### src/rtl/ddfs_ftw_sweep_if.sv
// Configuration handshake and tuning-word output bundle for the DDFS sweep controller.
interface ddfs_ftw_sweep_if #(
  parameter int unsigned FTW_W   = 8,
  parameter int unsigned DWELL_W = 16
);
  logic               cfg_valid;
  logic               cfg_ready;
  logic [FTW_W-1:0]   cfg_start_ftw;
  logic [FTW_W-1:0]   cfg_stop_ftw;
  logic [FTW_W-1:0]   cfg_step;
  logic [DWELL_W-1:0] cfg_dwell;
  logic               cfg_mode;
  logic               abort;
  logic [FTW_W-1:0]   q_ftw;
  logic               ftw_valid;
  logic               busy;
  logic               done;

  modport master (
    output cfg_valid, cfg_start_ftw, cfg_stop_ftw, cfg_step, cfg_dwell, cfg_mode, abort,
    input  cfg_ready, q_ftw, ftw_valid, busy, done
  );

  modport slave (
    input  cfg_valid, cfg_start_ftw, cfg_stop_ftw, cfg_step, cfg_dwell, cfg_mode, abort,
    output cfg_ready, q_ftw, ftw_valid, busy, done
  );
endinterface

### src/rtl/ddfs_ftw_sweep.sv
// Frequency-sweep controller: single or continuous triangle sweep of the DDFS tuning word.
module ddfs_ftw_sweep #(
  parameter int unsigned FTW_W   = 8,
  parameter int unsigned DWELL_W = 16
) (
  input logic             clk,
  input logic             reset,
  ddfs_ftw_sweep_if.slave bus
);

  typedef enum logic {IDLE, DWELL} state_t;

  state_t             state, state_d;
  logic [FTW_W-1:0]   q_ftw, q_ftw_d;
  logic               ftw_valid, ftw_valid_d;
  logic               busy, busy_d;
  logic               done, done_d;
  logic [DWELL_W-1:0] cnt, cnt_d;
  logic [DWELL_W-1:0] dwell, dwell_d;
  logic [FTW_W-1:0]   start_ftw, start_ftw_d;
  logic [FTW_W-1:0]   stop_ftw, stop_ftw_d;
  logic [FTW_W-1:0]   step, step_d;
  logic               mode, mode_d;
  logic [FTW_W-1:0]   target, target_d;
  logic [FTW_W-1:0]   next_target;

  // One step from cur toward tgt, clamped at tgt; the sum is one bit wider so it cannot wrap.
  function automatic logic [FTW_W-1:0] step_toward(input logic [FTW_W-1:0] cur,
                                                   input logic [FTW_W-1:0] tgt,
                                                   input logic [FTW_W-1:0] stp);
    logic [FTW_W:0]   sum;
    logic [FTW_W-1:0] diff;
    sum  = {1'b0, cur} + {1'b0, stp};
    diff = cur - tgt;
    if (tgt > cur) begin
      return (sum >= {1'b0, tgt}) ? tgt : sum[FTW_W-1:0];
    end
    return (diff <= stp) ? tgt : cur - stp;
  endfunction

  assign bus.cfg_ready = (state == IDLE) && !reset;
  assign bus.q_ftw     = q_ftw;
  assign bus.ftw_valid = ftw_valid;
  assign bus.busy      = busy;
  assign bus.done      = done;

  // State and datapath registers with synchronous reset.
  always_ff @(posedge clk) begin
    if (reset) begin
      state     <= IDLE;
      q_ftw     <= '0;
      ftw_valid <= 1'b0;
      busy      <= 1'b0;
      done      <= 1'b0;
      cnt       <= '0;
      dwell     <= '0;
      start_ftw <= '0;
      stop_ftw  <= '0;
      step      <= '0;
      mode      <= 1'b0;
      target    <= '0;
    end else begin
      state     <= state_d;
      q_ftw     <= q_ftw_d;
      ftw_valid <= ftw_valid_d;
      busy      <= busy_d;
      done      <= done_d;
      cnt       <= cnt_d;
      dwell     <= dwell_d;
      start_ftw <= start_ftw_d;
      stop_ftw  <= stop_ftw_d;
      step      <= step_d;
      mode      <= mode_d;
      target    <= target_d;
    end
  end

  // Next-state logic: config capture, dwell countdown, step/turnaround/completion and abort.
  always_comb begin
    state_d     = state;
    q_ftw_d     = q_ftw;
    ftw_valid_d = 1'b0;
    busy_d      = busy;
    done_d      = 1'b0;
    cnt_d       = cnt;
    dwell_d     = dwell;
    start_ftw_d = start_ftw;
    stop_ftw_d  = stop_ftw;
    step_d      = step;
    mode_d      = mode;
    target_d    = target;
    next_target = (target == stop_ftw) ? start_ftw : stop_ftw;

    case (state)
      IDLE: begin
        if (bus.cfg_valid) begin
          start_ftw_d = bus.cfg_start_ftw;
          stop_ftw_d  = bus.cfg_stop_ftw;
          step_d      = (bus.cfg_step == '0) ? FTW_W'(1) : bus.cfg_step;
          dwell_d     = bus.cfg_dwell;
          mode_d      = bus.cfg_mode;
          target_d    = bus.cfg_stop_ftw;
          q_ftw_d     = bus.cfg_start_ftw;
          cnt_d       = bus.cfg_dwell;
          ftw_valid_d = 1'b1;
          busy_d      = 1'b1;
          state_d     = DWELL;
        end
      end
      DWELL: begin
        if (bus.abort) begin
          busy_d  = 1'b0;
          state_d = IDLE;
        end else if (cnt != '0) begin
          cnt_d = cnt - DWELL_W'(1);
        end else if (q_ftw != target) begin
          q_ftw_d     = step_toward(q_ftw, target, step);
          ftw_valid_d = 1'b1;
          cnt_d       = dwell;
        end else if (!mode) begin
          busy_d  = 1'b0;
          done_d  = 1'b1;
          state_d = IDLE;
        end else begin
          // Triangle turnaround; with start == stop the word simply holds.
          target_d = next_target;
          cnt_d    = dwell;
          if (next_target != q_ftw) begin
            q_ftw_d     = step_toward(q_ftw, next_target, step);
            ftw_valid_d = 1'b1;
          end
        end
      end
      default: state_d = IDLE;
    endcase
  end

endmodule

### src/flat_wrapper.sv
// flat-port wrapper written by rule: the top's interface ports become plain ports
module ddfs_ftw_sweep_flat 
#(
  parameter int unsigned FTW_W   = 8,
  parameter int unsigned DWELL_W = 16
)
  (clk, reset, bus_cfg_valid, bus_cfg_start_ftw, bus_cfg_stop_ftw, bus_cfg_step, bus_cfg_dwell, bus_cfg_mode, bus_abort, bus_cfg_ready, bus_q_ftw, bus_ftw_valid, bus_busy, bus_done);
  ddfs_ftw_sweep_if #(.FTW_W(FTW_W), .DWELL_W(DWELL_W)) bus_i ();
  input logic clk;
  input logic reset;
  input wire logic [$bits(bus_i.cfg_valid)-1:0] bus_cfg_valid;
  input wire logic [$bits(bus_i.cfg_start_ftw)-1:0] bus_cfg_start_ftw;
  input wire logic [$bits(bus_i.cfg_stop_ftw)-1:0] bus_cfg_stop_ftw;
  input wire logic [$bits(bus_i.cfg_step)-1:0] bus_cfg_step;
  input wire logic [$bits(bus_i.cfg_dwell)-1:0] bus_cfg_dwell;
  input wire logic [$bits(bus_i.cfg_mode)-1:0] bus_cfg_mode;
  input wire logic [$bits(bus_i.abort)-1:0] bus_abort;
  output wire logic [$bits(bus_i.cfg_ready)-1:0] bus_cfg_ready;
  output wire logic [$bits(bus_i.q_ftw)-1:0] bus_q_ftw;
  output wire logic [$bits(bus_i.ftw_valid)-1:0] bus_ftw_valid;
  output wire logic [$bits(bus_i.busy)-1:0] bus_busy;
  output wire logic [$bits(bus_i.done)-1:0] bus_done;
  assign bus_i.cfg_valid = bus_cfg_valid;
  assign bus_i.cfg_start_ftw = bus_cfg_start_ftw;
  assign bus_i.cfg_stop_ftw = bus_cfg_stop_ftw;
  assign bus_i.cfg_step = bus_cfg_step;
  assign bus_i.cfg_dwell = bus_cfg_dwell;
  assign bus_i.cfg_mode = bus_cfg_mode;
  assign bus_i.abort = bus_abort;
  assign bus_cfg_ready = bus_i.cfg_ready;
  assign bus_q_ftw = bus_i.q_ftw;
  assign bus_ftw_valid = bus_i.ftw_valid;
  assign bus_busy = bus_i.busy;
  assign bus_done = bus_i.done;
  ddfs_ftw_sweep #(.FTW_W(FTW_W), .DWELL_W(DWELL_W)) u_core (.clk(clk), .reset(reset), .bus(bus_i));
endmodule
### config.mk
export PLATFORM = ihp-sg13g2
export DESIGN_NAME = ddfs_ftw_sweep_flat
export DESIGN_NICKNAME = d
export VERILOG_FILES = /design/src/rtl/ddfs_ftw_sweep_if.sv /design/src/rtl/ddfs_ftw_sweep.sv /design/src/flat_wrapper.sv
export SDC_FILE = /design/constraint.sdc
export NUM_CORES = 1
export LEC_CHECK = 0
export BUFFER_PORTS_ARGS = -buffer_cell sg13g2_buf_2
export CORE_MARGIN = 22
export CORE_UTILIZATION = 35
export DETAILED_ROUTE_END_ITERATION = 6
export GPL_TIMING_DRIVEN = 1
export PLACE_DENSITY = 0.62
export SLEW_MARGIN = 20
export SYNTH_ARGS = -nofsm -noshare
export SYNTH_HDL_FRONTEND = slang
export SYNTH_SLANG_ARGS = --single-unit
### constraint.sdc
create_clock -name clk -period 5.6 [get_ports clk]
set_input_delay 0.28 -clock clk [delete_from_list [all_inputs] [get_ports clk]]
set_output_delay 0.28 -clock clk [all_outputs]
set_load 0.05 [all_outputs]
==> impl_metrics.ini <==
[global_routing]
grt_max_degree = 17
grt_pass1_vias = 8029
antenna_found_initial = 0
grt_remaining_overflow = 0
grt_pass1_wl_um = 54300
grt_util_all_layers_pct = 8.09

[timing]
setup_viol_count_final = 0
setup_tns_ps = 0
finalCritPeriodShare_pct = 59.4
slew_headroom_pct = 78.9
drv_fanout = 1
worst_pin_slew_ps = 529
hold_viol = 0
rsz0062_at_grt = false
fin_crit_ps = 3330
fmax_ghz = 0.301
final.setup_skew_ps = 7.10
slew_violations = 0
finalHoldWorstSlack_ps = 154

[yosys]
seq_area_frac_synth_pct = 27.4
ys_top_cells_by_area = dfrbpq_1 (27%), nand2_1 (8.3%), a21oi_1 (7.4%)
yosys.area.top_type_share_pct = 27.4
synthFlopType = dfrbpq_1
synthCells = 1107
synth_top_cell_by_area = dfrbpq_1
avgSynthCellArea_sq_um = 12.4
synthesis.area_sq_um = 13800
synth-seq-cells = 77
ys_types = 39
synthTopCellsByCount = nand2_1 (157), a21oi_1 (112), nor2_1 (102)
yosysMostFrequentCell = nand2_1
yosysWarnings = 1

[routing]
drc = 0
drt_iter0_drc = 508
vias = 8213
antenna_left = 0
drt-pass1-iter-count = 4
viasPerCell = 6.67
wl_per_cell_um = 28.9
totalWireLength_um = 35600

[finish]
drive_gt1_share_pct = 7.47
final_nets = 1276
stdcell_count = 1232
n_antenna_cell = 0
post-route-util_pct = 38.6
area_delta_synth_final_pct = 9.02

[worst_setup_path]
rrSetupSlack_ps = 2270
required_ps = 5780
r2r-start = u_core.bus.q_ftw[0]
cp-end-kind = register
critPathLaunchType = register
path_class = reg2reg
slowest_delay_ps = 480
rr_worst_depth = 15
crit_chain = buf_1, buf_1, a22oi_1, o21ai_1, a21o_1, a21oi_1, xnor2_1, and2_1, a21oi_1, a22oi_1, nor3_1, nand4_1, nand2b_1, a221oi_1, o21ai_1
r2r-end = u_core.bus.q_ftw[5]
critPathArrivalTime_ps = 3500
critPathSlowestCell = nand4_1
cp_max_fo = 8

[floorplanning]
tap_cells = 0
initial_utilization_pct = 35.4
fp.dieH_um = 242
rows = 52
boundaryPins = 57
dieWidth_um = 242
core_sq_um = 39000
die_area_sq_um = 58800

[cts]
post-cts-setup-buffer-count = 0
numCtsBuffers = 17
cts_buffer_depth = 2
cts_root_buffer = buf_8
cts_tree = done
clkLatencyLatePin_ps = 300
cts_max_level = 4
ctsHoldBuffers = 0
postCtsResizedCells = 0
cts_sinks = 77
cts.clk_slew.worst_paths_ps = 30

[run_status]
status = finished, violations left
violations = max-fanout violations

[power_and_ir_drop]
p_leak_uw = 1.54
power_density_nw_per_um2 = 140
ir_drop_v = 0.00367

[placed_design]
routabilityCongestion = 0.530
placed_cells = 1212
io_buffer_count = 56
hpwlAfterDp_um = 29100

[worst_hold_path]
hold_class = in2reg
hold_path_depth = 3
min_to = u_core.start_ftw[3]
min_from = bus_cfg_start_ftw[3]

[job]
max_cap_violations = 0
==> critical path, delay by kind of cell (launching register included) <==
| family | cells | cell delay (ps) |
|---|---|---|
| buffers and inverters | 2 | 400 |
| AOI/OAI and AO/OA | 8 | 1250 |
| xor gates and xnor gates | 1 | 330 |
| and+or+nand+nor | 4 | 980 |
| DFF | 1 | 230 |
==> report_power, final <==
part / total [uW] / internal, uW / switching [uW]
sequential: 827 / 795 / 32.5
clock: 622 / 429 / 191
combinational: 659 / 236 / 423
==> metrics by stage <==
step	instance area (sq um)	power (uW)	setup WS [ps]
4_1_cts	15000	2100	2340
5_1_grt	15000	2200	2020
3_3_place_gp	14300	1470	2380
6_report	15000	2110	2270
3_5_place_dp	14300	1470	2380
2_1_floorplan	14300	1340	3220
==> worst max path at each step <==
stage                                    from             endpoint  slack (ps)  cells past startpoint
final                     u_core.bus.q_ftw[0]  u_core.bus.q_ftw[5]        2270                     15
after global routing      u_core.bus.q_ftw[0]  u_core.bus.q_ftw[5]        2020                     15
after CTS                 u_core.bus.q_ftw[0]  u_core.bus.q_ftw[5]        2340                     15
after detailed placement  u_core.bus.q_ftw[0]  u_core.bus.q_ftw[5]        2380                     15
after global placement    u_core.bus.q_ftw[0]  u_core.bus.q_ftw[5]        2380                     15
after floorplan           u_core.bus.q_ftw[2]  u_core.bus.q_ftw[7]        3220                     17
==> final cells by class <==
class,instances,area (sq um)
clock inverters,3,16.3
fillers,2614,23900
flip-flops and latches,77,3770
tie cells,77,559
repair buffers,134,1070
clock buffers,17,749
inverters,39,214
multi-input cells,885,8640
==> per-layer routing <==
metal | wire [um] | global-route usage [%] | up-vias
Metal5 | 31 | 0 | -
Metal2 | 17300 | 19.5 | 3832
Metal4 | 2250 | 0.314 | 5
Metal3 | 16000 | 13.2 | 311
Metal1 | - | - | 4065
==> state kept, by name (all words and copies together) (netlist names) <==
| name | cells |
|---|---|
| u_core.stop_ftw | 8 |
| u_core.step | 8 |
| u_core.cnt | 16 |
| u_core.bus.ftw_valid | 1 |
| u_core.mode | 1 |
| u_core.bus.busy | 1 |
| u_core.bus.done | 1 |
| u_core.start_ftw | 8 |
| u_core.target | 8 |
| u_core.state | 1 |
| u_core.dwell | 16 |
| u_core.bus.q_ftw | 8 |
==> cells by family (layout without fill, tap and decap cells) <==
logic type | count (synthesis) | after routing | synth area share, %
DFF | 77 | 77 | 27.4
xor gates and xnor gates | 53 | 53 | 5.58
buffers and inverters | 144 | 193 | 9.89
muxes | 13 | 13 | 1.71
other | 1 | 77 | 0.0527
and+or+nand+nor | 519 | 519 | 33.1
AOI/OAI and AO/OA | 300 | 300 | 22.3
==> layout by cell type (no fill, tap or decap), drive strengths merged, types with 20 or more instances in the layout <==
cell type | Yosys | routed
a21oi | 114 | 114
a21o | 33 | 33
and2 | 25 | 25
or2 | 23 | 23
dfrbpq | 77 | 77
nor3 | 32 | 32
xnor2 | 40 | 40
o21ai | 99 | 99
nand3 | 43 | 43
nor4 | 22 | 22
nand2b | 25 | 25
inv | 39 | 42
nand4 | 24 | 24
a22oi | 20 | 20
a221oi | 34 | 34
nand2 | 159 | 159
buf | 105 | 151
tiehi | 1 | 77
nor2b | 29 | 29
nor2 | 104 | 104
Note: power is estimated with default switching activity, not from simulation.
